`src/rtl/control_sequencer_if.sv`:
```
// Control bundle between the instruction sequencer and the datapath it steers.
// The master side is the sequencer; the slave side is the datapath.
interface control_sequencer_if;
   logic        stop;
   logic [31:0] IR;
   logic        PCout, IncPC, MARin, memRead, MDRin, MDRout, IRin;
   logic        Yin, Zin, Zlowout, Zhighout, HIin, LOin, HIout, LOout;
   logic [15:0] Rin;
   logic [15:0] Rout;
   logic [4:0]  alu_op;
   logic        run;

   modport master (
      input  stop, IR,
      output PCout, IncPC, MARin, memRead, MDRin, MDRout, IRin,
      output Yin, Zin, Zlowout, Zhighout, HIin, LOin, HIout, LOout,
      output Rin, Rout, alu_op, run
   );

   modport slave (
      output stop, IR,
      input  PCout, IncPC, MARin, memRead, MDRin, MDRout, IRin,
      input  Yin, Zin, Zlowout, Zhighout, HIin, LOin, HIout, LOout,
      input  Rin, Rout, alu_op, run
   );
endinterface

```
`src/rtl/control_sequencer.sv`:
```
// Moore sequencer for a three-register ALU instruction: fetch in T0..T2, then
// operand B, operand C/ALU, and writeback in T3..T5. HALT holds until clear.
module control_sequencer (
   input  logic                 clock,
   input  logic                 clear,
   control_sequencer_if.master  bus
);
   localparam logic [4:0] OpAdd = 5'b00000;
   localparam logic [4:0] OpSub = 5'b00001;
   localparam logic [4:0] OpAnd = 5'b01010;
   localparam logic [4:0] OpOr  = 5'b01011;

   typedef enum logic [2:0] {StRst, StT0, StT1, StT2, StT3, StT4, StT5, StHalt} state_e;

   state_e state_q, state_d;

   logic [4:0] opcode;
   logic [3:0] ra, rb, rc;
   logic       op_ok;
   logic       unused_ir;

   assign opcode    = bus.IR[31:27];
   assign ra        = bus.IR[26:23];
   assign rb        = bus.IR[22:19];
   assign rc        = bus.IR[18:15];
   assign unused_ir = ^bus.IR[14:0];
   assign op_ok     = (opcode == OpAdd) || (opcode == OpSub) ||
                      (opcode == OpAnd) || (opcode == OpOr);

   // clear wins over every transition, including stop in T0
   always_ff @(posedge clock) begin
      if (clear) state_q <= StRst;
      else       state_q <= state_d;
   end

   always_comb begin
      state_d      = state_q;
      bus.PCout    = 1'b0;
      bus.IncPC    = 1'b0;
      bus.MARin    = 1'b0;
      bus.memRead  = 1'b0;
      bus.MDRin    = 1'b0;
      bus.MDRout   = 1'b0;
      bus.IRin     = 1'b0;
      bus.Yin      = 1'b0;
      bus.Zin      = 1'b0;
      bus.Zlowout  = 1'b0;
      bus.Zhighout = 1'b0;
      bus.HIin     = 1'b0;
      bus.LOin     = 1'b0;
      bus.HIout    = 1'b0;
      bus.LOout    = 1'b0;
      bus.Rin      = 16'h0000;
      bus.Rout     = 16'h0000;
      bus.alu_op   = 5'b00000;
      bus.run      = 1'b1;

      unique case (state_q)
         StRst: state_d = StT0;
         StT0: begin
            bus.PCout = 1'b1;
            bus.MARin = 1'b1;
            bus.IncPC = 1'b1;
            state_d   = bus.stop ? StHalt : StT1;
         end
         StT1: begin
            bus.memRead = 1'b1;
            bus.MDRin   = 1'b1;
            state_d     = StT2;
         end
         StT2: begin
            bus.MDRout = 1'b1;
            bus.IRin   = 1'b1;
            state_d    = StT3;
         end
         StT3: begin
            if (op_ok) begin
               bus.Yin      = 1'b1;
               bus.Rout[rb] = 1'b1;
               state_d      = StT4;
            end else begin
               state_d = StHalt;
            end
         end
         StT4: begin
            bus.Zin      = 1'b1;
            bus.Rout[rc] = 1'b1;
            bus.alu_op   = opcode;
            state_d      = StT5;
         end
         StT5: begin
            bus.Zlowout = 1'b1;
            bus.Rin[ra] = 1'b1;
            state_d     = StT0;
         end
         StHalt: begin
            bus.run = 1'b0;
            state_d = StHalt;
         end
         default: state_d = StRst;
      endcase
   end
endmodule
```
`src/flat_wrapper.sv`:
```
// flat-port wrapper written by rule: the top's interface ports become plain ports
module control_sequencer_flat 
  (clock, clear, bus_stop, bus_IR, bus_PCout, bus_IncPC, bus_MARin, bus_memRead, bus_MDRin, bus_MDRout, bus_IRin, bus_Yin, bus_Zin, bus_Zlowout, bus_Zhighout, bus_HIin, bus_LOin, bus_HIout, bus_LOout, bus_Rin, bus_Rout, bus_alu_op, bus_run);
  control_sequencer_if bus_i ();
  input  logic clock;
  input  logic clear;
  input wire logic [$bits(bus_i.stop)-1:0] bus_stop;
  input wire logic [$bits(bus_i.IR)-1:0] bus_IR;
  output wire logic [$bits(bus_i.PCout)-1:0] bus_PCout;
  output wire logic [$bits(bus_i.IncPC)-1:0] bus_IncPC;
  output wire logic [$bits(bus_i.MARin)-1:0] bus_MARin;
  output wire logic [$bits(bus_i.memRead)-1:0] bus_memRead;
  output wire logic [$bits(bus_i.MDRin)-1:0] bus_MDRin;
  output wire logic [$bits(bus_i.MDRout)-1:0] bus_MDRout;
  output wire logic [$bits(bus_i.IRin)-1:0] bus_IRin;
  output wire logic [$bits(bus_i.Yin)-1:0] bus_Yin;
  output wire logic [$bits(bus_i.Zin)-1:0] bus_Zin;
  output wire logic [$bits(bus_i.Zlowout)-1:0] bus_Zlowout;
  output wire logic [$bits(bus_i.Zhighout)-1:0] bus_Zhighout;
  output wire logic [$bits(bus_i.HIin)-1:0] bus_HIin;
  output wire logic [$bits(bus_i.LOin)-1:0] bus_LOin;
  output wire logic [$bits(bus_i.HIout)-1:0] bus_HIout;
  output wire logic [$bits(bus_i.LOout)-1:0] bus_LOout;
  output wire logic [$bits(bus_i.Rin)-1:0] bus_Rin;
  output wire logic [$bits(bus_i.Rout)-1:0] bus_Rout;
  output wire logic [$bits(bus_i.alu_op)-1:0] bus_alu_op;
  output wire logic [$bits(bus_i.run)-1:0] bus_run;
  assign bus_i.stop = bus_stop;
  assign bus_i.IR = bus_IR;
  assign bus_PCout = bus_i.PCout;
  assign bus_IncPC = bus_i.IncPC;
  assign bus_MARin = bus_i.MARin;
  assign bus_memRead = bus_i.memRead;
  assign bus_MDRin = bus_i.MDRin;
  assign bus_MDRout = bus_i.MDRout;
  assign bus_IRin = bus_i.IRin;
  assign bus_Yin = bus_i.Yin;
  assign bus_Zin = bus_i.Zin;
  assign bus_Zlowout = bus_i.Zlowout;
  assign bus_Zhighout = bus_i.Zhighout;
  assign bus_HIin = bus_i.HIin;
  assign bus_LOin = bus_i.LOin;
  assign bus_HIout = bus_i.HIout;
  assign bus_LOout = bus_i.LOout;
  assign bus_Rin = bus_i.Rin;
  assign bus_Rout = bus_i.Rout;
  assign bus_alu_op = bus_i.alu_op;
  assign bus_run = bus_i.run;
  control_sequencer u_core (.clock(clock), .clear(clear), .bus(bus_i));
endmodule
```
`config.mk`:
```
export PLATFORM = ihp-sg13g2
export DESIGN_NAME = control_sequencer_flat
export DESIGN_NICKNAME = d
export VERILOG_FILES = /design/src/rtl/control_sequencer_if.sv /design/src/rtl/control_sequencer.sv /design/src/flat_wrapper.sv
export SDC_FILE = /design/constraint.sdc
export NUM_CORES = 1
export LEC_CHECK = 0
export ABC_AREA = 0
export BUFFER_PORTS_ARGS = -buffer_cell sg13g2_buf_2
export CAP_MARGIN = 20
export CORE_AREA = 24 24 87 90
export DETAILED_ROUTE_END_ITERATION = 7
export DIE_AREA = 0 0 111 114
export PLACE_DENSITY = 0.79
export RECOVER_POWER = 100
export SYNTH_ARGS = -nofsm -noshare
export SYNTH_HDL_FRONTEND = slang
export SYNTH_SLANG_ARGS = --single-unit
```
`constraint.sdc`:
```
create_clock -name clock -period 1 [get_ports clock]
set_input_delay 0 -clock clock [delete_from_list [all_inputs] [get_ports clock]]
set_output_delay 0 -clock clock [all_outputs]
set_load 0.03 [all_outputs]
```
==> flow_summary.ini, run 1 <==
[status]
status = finished with violations
violations = negative setup slack

[clock_tree]
clock_sinks = 3
htreeDepth = 1
root_buffer = buf_2
cts_buffer_depth = 2
tritoncts = done
clock_latency_ns = 0.14
cts_buffers = 3
path_clk_slew_ns = 0.03

[critical_path]
worstPathCellList = nand3b_1 > buf_2 > nor3_2 > nand3_1 > o21ai_1 > buf_2
critPathArrivalTime_ns = 1.01
slowest_delay_ns = 0.19
worstPathRequired_ns = 1.00
path_delay_family = simple AND/OR/NAND/NOR gates
crit_fanout = 5
critPathLaunchType = flop
cp_common_cell = buf_2
worst_path_max_delay_cell = dfrbpq_2
crit_buf_inv = 2
crit_type = flop to output port
crit_path_end_kind = output port

[detailed_routing]
via_per_inst = 4.84
wl_metal4_um = 31
num_vias = 1006
route.metal3.wl_um = 1750
drt_first_pass_iters = 4
wl_per_cell_um = 23.6
drtAntennaViolNets = 0
wl_um = 4910
drtIter0Drc = 56
post-route-drc-count = 0
wl_metal2_um = 3130

[logic_synthesis]
synth.yosys.warnings = 1
synthXorXnorAreaFrac = 0.0118
synth_simple_gate_area_frac = 0.615
ys_types = 24
ys_seq_area_frac = 0.119
avgSynthCellArea_um2 = 9.87
yosys_register_bits = 3
synth_compound_area_frac = 0.147
syn_area_um2 = 1230
synth_comb_area_leader = simple AND/OR/NAND/NOR gates
synthCells = 125
synthMuxAreaShare = 0

[timing]
setup_tns_ns = -0.0508
hold_violations = 0
relSlewSlack = 0.925
finalCritPeriodShare = 1.01
slew_viol_final = 0
rsz0062_at_grt = yes
drv_fanout = 0
worst_slew_pin_slew_ns = 0.187
fmax_mhz = 985
setup_violations = 7
fin_skew_ns = 0.000447
post-route-min-period_ns = 1.01
fin_ws_ns = -0.0149

[floorplanning]
core_area_um2 = 3800
rows = 16
die-width_um = 111
taps = 0
initial_core_util = 0.324
die_area_um2 = 12700
die_h_um = 114
io_pins = 88

[final_layout]
largest_reg_flops = 3
regMostFlops = u_core.state_q
nNetsFinal = 244
top_regs = u_core.state_q x3
layout-drive-gt1-share = 0.452
fin_cells = 208
syn_to_final_growth_pct = 67.6
n_antenna_cell = 0

[placement]
hpwl_um = 4180
io_buffers = 67
place_congestion = 0.519
dp_cells = 195

[hold_path]
hold_path_class = input port to flop

[global_route]
grt_pass1_wl_um = 6930
track_usage = 0.0505
grt_max_degree = 8
gr-total-overflow = 0
grt_pass1_vias = 1047
grt_antenna_before_repair = 0

[pwr]
power_density_nw_per_um2 = 262
ir_drop_uv = 6570
p_leak_nw = 116
total_power_w = 0.000541

[job]
drv_cap = 0
synthesized netlist by cell type:
cell type,count,area share
nand3_1,8,0.059
and2_1,9,0.066
buf_2,1,0.0074
o21ai_1,16,0.12
dfrbpq_1,3,0.12
xor2_1,1,0.012
nor2_2,1,0.0088
nor2b_1,7,0.051
a21oi_1,4,0.029
buf_1,9,0.053
nand2b_2,1,0.012
tiehi,1,0.0059
nand3b_1,3,0.031
or2_1,2,0.015
nand4_1,1,0.0088
nand2_1,20,0.12
nor3_1,3,0.022
nor2_1,14,0.082
nand2b_1,3,0.022
nor4_1,1,0.0088
nor3_2,7,0.093
inv_1,8,0.035
tielo,1,0.0059
nor4_2,1,0.018
cell usage in the layout (no fill, tap or decap), types with 2 or more instances in the layout:
master     n
dfrbpq_2   3
and2_1     9
nor3_2     9
buf_8      2
nand2_1   17
nand2_2    3
tiehi      3
nand3b_1   3
nand2b_1   3
a21oi_1    4
o21ai_1   16
buf_1     11
or2_1      2
nor2b_1    7
nor4_2     2
tielo      5
buf_2     69
buf_4      3
nand3_1    8
nor2_1    14
inv_1      8
area by class of cell:
cell class,count,area (um2)
Tie cell,8,58.1
Fill cell,261,1730
Clock buffer,3,27.2
Timing Repair Buffer,83,786
Inverter,8,49.0
Clock inverter,1,5.44
Multi-Input combinational cell,102,991
Sequential cell,3,152
worst register-to-register path, stage by stage, from the launching register on:
cell and delay [ns]:
dfrbpq_2 0.19, buf_1 0.10, buf_1 0.15, inv_1 0.06
and2_1 0.09, nor2_1 0.06, a21oi_1 0.06
cell families after synthesis:
| family | count (synthesis) |
|---|---|
| buffers and inverters | 18 |
| DFF | 3 |
| and+or+nand+nor | 81 |
| other | 2 |
| xor gates and xnor gates | 1 |
| AOI/OAI and AO/OA | 20 |
repair_timing:
action                                 4_1_cts  5_1_grt
setup buffers                                6        3
setup endpoints to repair                   21       36
pin swaps                                    5       14
endpoints found under the hold margin        3        0
gates resized for setup                      8        8
hold buffers                                 1        0
per-layer routing:
metal,up-vias,global-route usage,part of all wire
Metal5,-,0,0
Metal4,0,0,0.0063
Metal3,14,0.0691,0.36
Metal2,429,0.143,0.64
Metal1,563,-,-
through the flow:
step                worst slack, ns  utilization  hold slack [ns]  cell area, um2
floorplan                    0.0453            -           0.0501            1290
global placement             0.0631        0.493            0.127            1880
detailed placement           0.0594        0.493            0.133            1880
CTS                         -0.0148        0.529           0.0569            2010
global route                 -0.101        0.544           0.0915            2070
finish                      -0.0149        0.544           0.0565            2070
report_power, final:
group          internal, W  switching, W
combinational    0.0000919      0.000159
clock            0.0000615     0.0000409
sequential        0.000181    0.00000659
worst paths after layout:
check                                                  start                            to  slack, ns  cells past startpoint
worst max-delay path            u_core.state_q[1]$_SDFF_PP0_                   bus_Rout[3]      -0.01                      6
worst min-delay path                                bus_stop  u_core.state_q[0]$_SDFF_PP0_       0.06                      3
worst max register to register  u_core.state_q[0]$_SDFF_PP0_  u_core.state_q[1]$_SDFF_PP0_       0.15                      6
worst min register to register  u_core.state_q[2]$_SDFF_PP0_  u_core.state_q[2]$_SDFF_PP0_       0.44                      3
Note: power is estimated with default switching activity, not from simulation.
==> run 2, diff against run 1 <==
--- a/config.mk
+++ b/config.mk
@@ -8,11 +8,12 @@
 export ABC_AREA = 0
 export BUFFER_PORTS_ARGS = -buffer_cell sg13g2_buf_2
 export CAP_MARGIN = 20
-export CORE_AREA = 24 24 87 90
+export CORE_AREA = 18 18 81 84
 export DETAILED_ROUTE_END_ITERATION = 7
-export DIE_AREA = 0 0 111 114
+export DIE_AREA = 0 0 99 102
 export PLACE_DENSITY = 0.79
 export RECOVER_POWER = 100
 export SYNTH_ARGS = -nofsm -noshare
 export SYNTH_HDL_FRONTEND = slang
 export SYNTH_SLANG_ARGS = --single-unit
+export TNS_END_PERCENT = 30
==> run 2 against run 1 <==
Routed wire length shrank 11%. Setup slack lost 0.011 ns. Total power shrank 2.2%. Hold slack gained 0.0098 ns. Global-route usage grew 0.84 points. Clock-buffer cell count is the same. Sequential share of layout area grew 0.18 points. Register-to-register slack lost 0.05 ns. The run still ends with negative setup slack unresolved. Die area shrank 20%. Largest power group unchanged. Sequential power is essentially flat. Highest routed layer unchanged. Non-clock buffer count shrank 4.
==> flow_summary.ini, run 2 (same netlist as run 1, synthesis figures left out) <==
[pwr]
power_density_nw_per_um2 = 265
ir_drop_uv = 8560
p_leak_nw = 133
total_power_w = 0.000529

[detailed_routing]
num_vias = 995
drt_first_pass_iters = 4
drtIter0Drc = 48
via_per_inst = 4.88
drtAntennaViolNets = 0
post-route-drc-count = 0
wl_per_cell_um = 21.5
wl_um = 4390

[timing]
post-route-min-period_ns = 1.03
hold_violations = 0
fin_skew_ns = 0.00290
fmax_mhz = 975
setup_tns_ns = -0.0867
fin_ws_ns = -0.0258
drv_fanout = 0
rsz0062_at_grt = yes
whs_ns = 0.0663
worst_slew_pin_slew_ns = 0.191
slew_viol_final = 0
relSlewSlack = 0.924
finalCritPeriodShare = 1.03
setup_violations = 6

[global_route]
grt_pass1_wl_um = 6700
grt_antenna_before_repair = 0
grt_max_degree = 8
grt_pass1_vias = 1001
track_usage = 0.0589
gr-total-overflow = 0

[hold_path]
min_to = u_core.state_q[0]$_SDFF_PP0_
min_from = bus_stop
hold_path_class = input port to flop
worstHoldPathCells = 3

[placement]
pre_cts_ws_ns = 0.0355
dpl_cell_area_um2 = 1850
place_congestion = 0.499
hpwl_um = 3720
io_buffers = 67

[floorplanning]
die-width_um = 99
core_area_um2 = 4010
die_area_um2 = 10100
die_h_um = 102
io_pins = 88
rows = 17
taps = 0
initial_core_util = 0.308

[final_layout]
fin_area_um2 = 1990
n_antenna_cell = 0
regMostFlops = u_core.state_q
layout-drive-gt1-share = 0.412
nNetsFinal = 240
top_regs = u_core.state_q x3
final_cell_mix = buf_2 (64), nand2_1 (19), o21ai_1 (16), nor2_1 (14), buf_1 (13)
largest_reg_flops = 3
syn_to_final_growth_pct = 61.6
final_common_cell = buf_2

[critical_path]
crit_type = flop to output port
crit_path_end_kind = output port
crit_fanout = 4
r2r_end = u_core.state_q[1]$_SDFF_PP0_
reg2reg_from = u_core.state_q[0]$_SDFF_PP0_
critPathLaunchType = flop
path_delay_family = simple AND/OR/NAND/NOR gates
worstPathRequired_ns = 1.00
slowest_delay_ns = 0.19
reg2regPathDepth = 6
critPathArrivalTime_ns = 1.03
worst_path_max_delay_cell = dfrbpq_2
worstPathCellList = nand2b_2 > nor3_2 > nand3_1 > buf_4 > o21ai_1 > buf_2
ff2ff_setup_slack_ns = 0.10
crit_buf_inv = 2

[clock_tree]
clock_latency_ns = 0.14
root_buffer = buf_2
cts_buffers = 3
clock_sinks = 3
path_clk_slew_ns = 0.03
htreeDepth = 1
tritoncts = done
cts_buffer_depth = 2

[job]
drv_cap = 0

[status]
status = finished with violations
violations = negative setup slack
## run 2: where the power goes
part	internal (W)	total (W)	switching (W)
Combinational	0.0000863	0.000239	0.000153
Clock	0.0000615	0.000101	0.0000399
Sequential	0.000180	0.000189	0.00000829
Total	0.000328	0.000529	0.000201
## run 2: cell type report
type / instances / area (um2)
fill: 283 / 2020
multi-input combinational: 102 / 976
timing repair buffer: 79 / 731
sequential: 3 / 151
tie: 8 / 58.1
inverter: 8 / 45.4
clock buffer: 3 / 27.2
clock inverter: 1 / 5.44
## run 2: worst reg2reg max path: stages (launching register included)
cell and delay, ns:
dfrbpq_1 0.22, buf_1 0.12, buf_1 0.15, inv_1 0.07, and2_1 0.09, nor2_1 0.08, a21oi_1 0.06
## run 2: timing repair
action / in CTS / in global routing
resized for setup: 5 / 3
setup endpoints to repair: 16 / 33
hold buffers: 1 / 0
setup buffers: 5 / 1
endpoints found under the hold margin: 2 / 0
pin swaps: 7 / 5
## run 2: metal layers
metal	track usage	share of wire	routed length, um
Metal5	0	0	0
Metal4	0	0.017	73
Metal3	0.0728	0.33	1450
Metal2	0.173	0.65	2860
## run 2: worst max path at each step
stage	slack (ns)	depth (start not counted)	startpoint	endpoint
2_1_floorplan	-0.02	4	u_core.state_q[2]$_SDFF_PP0_	bus_Rin[4]
6_report	-0.03	6	u_core.state_q[1]$_SDFF_PP0_	bus_Rout[15]
3_3_place_gp	0.06	5	u_core.state_q[1]$_SDFF_PP0_	bus_Rout[15]
3_5_place_dp	0.04	5	u_core.state_q[1]$_SDFF_PP0_	bus_Rout[15]
5_1_grt	-0.12	6	u_core.state_q[1]$_SDFF_PP0_	bus_Rout[3]
4_1_cts	-0.01	6	u_core.state_q[1]$_SDFF_PP0_	bus_Rout[15]
## run 2: per-stage QoR
stage | cells | util
finish | 204 | 0.497
global route | 204 | 0.497
CTS | 203 | 0.492
detailed placement | 193 | 0.462
global placement | 193 | 0.462
floorplan | 131 | -
==> run 3, diff against run 2 <==
--- a/config.mk
+++ b/config.mk
@@ -11,7 +11,7 @@
 export CORE_AREA = 18 18 81 84
 export DETAILED_ROUTE_END_ITERATION = 7
 export DIE_AREA = 0 0 99 102
-export PLACE_DENSITY = 0.79
+export PLACE_DENSITY = 0.82
 export RECOVER_POWER = 100
 export SYNTH_ARGS = -nofsm -noshare
 export SYNTH_HDL_FRONTEND = slang
==> constraint.sdc (replaced) <==
create_clock -name clock -period 0.89 [get_ports clock]
set_input_delay 0 -clock clock [delete_from_list [all_inputs] [get_ports clock]]
set_output_delay 0 -clock clock [all_outputs]
set_load 0.03 [all_outputs]
==> run 3 against run 2 <==
The run still ends with negative setup slack unresolved. Via count grew 7.3%. Hold slack gained 0.0032 ns. Critical path depth grew 1. Register-to-register slack lost 0.03 ns. Non-clock buffer count grew 15. Total power grew 19%. Final area grew 12%. Clock skew shrank 0.0020 ns. Global-route usage shrank 0.083 points. Largest power group unchanged.
==> flow_summary.ini, run 3 (same netlist as run 1, synthesis figures left out) <==
[final_layout]
largest_reg_flops = 3
n_antenna_cell = 0
top_regs = u_core.state_q x3
syn_to_final_growth_pct = 81.3
nNetsFinal = 255
regMostFlops = u_core.state_q
final_common_cell = buf_2
layout-drive-gt1-share = 0.447
final_cell_mix = buf_2 (65), buf_1 (18), nand2_1 (17), o21ai_1 (16), nor2_1 (14)

[job]
drv_cap = 0

[pwr]
p_leak_nw = 126
power_density_nw_per_um2 = 281
ir_drop_uv = 4770

[critical_path]
crit_type = flop to output port
slowest_delay_ns = 0.18
worst_path_max_delay_cell = dfrbpq_2
crit_fanout = 5
cp_common_cell = buf_2
crit_buf_inv = 3
critPathArrivalTime_ns = 1.00
path_delay_family = buffers and inverters
worstPathCellList = nand3b_1 > buf_2 > nor3_2 > buf_1 > nand2_1 > o21ai_1 > buf_2
worstPathRequired_ns = 0.89
critPathLaunchType = flop
crit_path_end_kind = output port

[global_route]
grt_pass1_vias = 1035
grt_antenna_before_repair = 0
grt_util_metal4 = 0
gr-total-overflow = 0
track_usage = 0.0581
grt_pass1_wl_um = 6520
metal2_usage = 0.163
grt_max_degree = 8
top_usage_layer = Metal2
grt.metal3_usage = 0.0780

[clock_tree]
cts_buffer_depth = 2
tritoncts = done
clock_latency_ns = 0.14
path_clk_slew_ns = 0.03
root_buffer = buf_2
cts_buffers = 3
clock_sinks = 3
htreeDepth = 1

[floorplanning]
die-width_um = 99
initial_core_util = 0.308
die_h_um = 102
taps = 0
core_area_um2 = 4010
die_area_um2 = 10100
io_pins = 88
rows = 17

[timing]
drv_fanout = 0
relSlewSlack = 0.912
worst_slew_pin_slew_ns = 0.221
slew_viol_final = 0
rsz0062_at_grt = yes
fmax_mhz = 997
setup_tns_ns = -2.35
post-route-min-period_ns = 1.00
fin_skew_ns = 0.000880
finalCritPeriodShare = 1.13
hold_violations = 0
fin_ws_ns = -0.113
setup_violations = 38

[placement]
hpwl_um = 3690
pre_cts_ws_ns = -0.00937
place_congestion = 0.508
io_buffers = 67

[detailed_routing]
drtIter0Drc = 60
post-route-drc-count = 0
via_per_inst = 4.88
drt_first_pass_iters = 4
num_vias = 1068
wl_um = 4550
drtAntennaViolNets = 0
wl_per_cell_um = 20.8

[status]
violations = negative setup slack
status = finished with violations

[hold_path]
hold_path_class = input port to flop
## run 3: cell types whose count changed in the layout (fill, tap and decap cells not counted), sizes merged
cell / previous run / this run
buf: 81 / 96
## run 3: worst paths after layout
check / from / end / slack, ns / depth (start not counted)
max: u_core.state_q[1]$_SDFF_PP0_ / bus_Rout[8] / -0.11 / 7
min: bus_stop / u_core.state_q[0]$_SDFF_PP0_ / 0.07 / 3
max reg2reg: u_core.state_q[0]$_SDFF_PP0_ / u_core.state_q[1]$_SDFF_PP0_ / 0.07 / 6
min reg2reg: u_core.state_q[2]$_SDFF_PP0_ / u_core.state_q[2]$_SDFF_PP0_ / 0.43 / 3
## run 3: area by class of cell
| class | count | area, um2 |
|---|---|---|
| clock inverters | 1 | 5.44 |
| repair buffers | 94 | 962 |
| fillers | 259 | 1770 |
| inverters | 8 | 49.0 |
| clock buffers | 3 | 27.2 |
| flip-flops and latches | 3 | 152 |
| tie cells | 8 | 58.1 |
| multi-input cells | 102 | 983 |
## run 3: per-layer routing
metal	share of wire	vias up	wire length, um
Metal5	0	-	0
Metal4	0.0046	0	21
Metal3	0.35	11	1590
Metal1	-	586	-
Metal2	0.65	471	2940
## run 3: report_power, final
group          internal (W)  total [W]  switching, W
logic              0.000122   0.000305      0.000183
clock network     0.0000690   0.000114     0.0000445
registers          0.000204   0.000210    0.00000654
## run 3: timing repair
action,CTS,global route
pin swaps,22,10
setup buffers,9,3
endpoints found under the hold margin,3,0
endpoints found under the setup margin,39,46
gates resized for setup,10,14
hold buffers,1,0
## run 3: through the flow
stage               utilization  area, um2  power (W)  hold slack (ns)  cells
floorplan                     -       1300   0.000378           0.0467    131
global placement          0.487       1950   0.000479            0.126    202
detailed placement        0.487       1950   0.000481            0.129    202
CTS                       0.531       2130   0.000612           0.0605    216
global route              0.558       2240   0.000670           0.0681    219
finish                    0.558       2240   0.000629           0.0695    219
## run 3: tightest hold or removal path: cells and delay by family
family / cells / cell delay, ns
buffers and inverters: 1 / 0.06
AO/OA/AOI/OAI: 1 / 0.06
AND/OR/NAND/NOR: 1 / 0.04
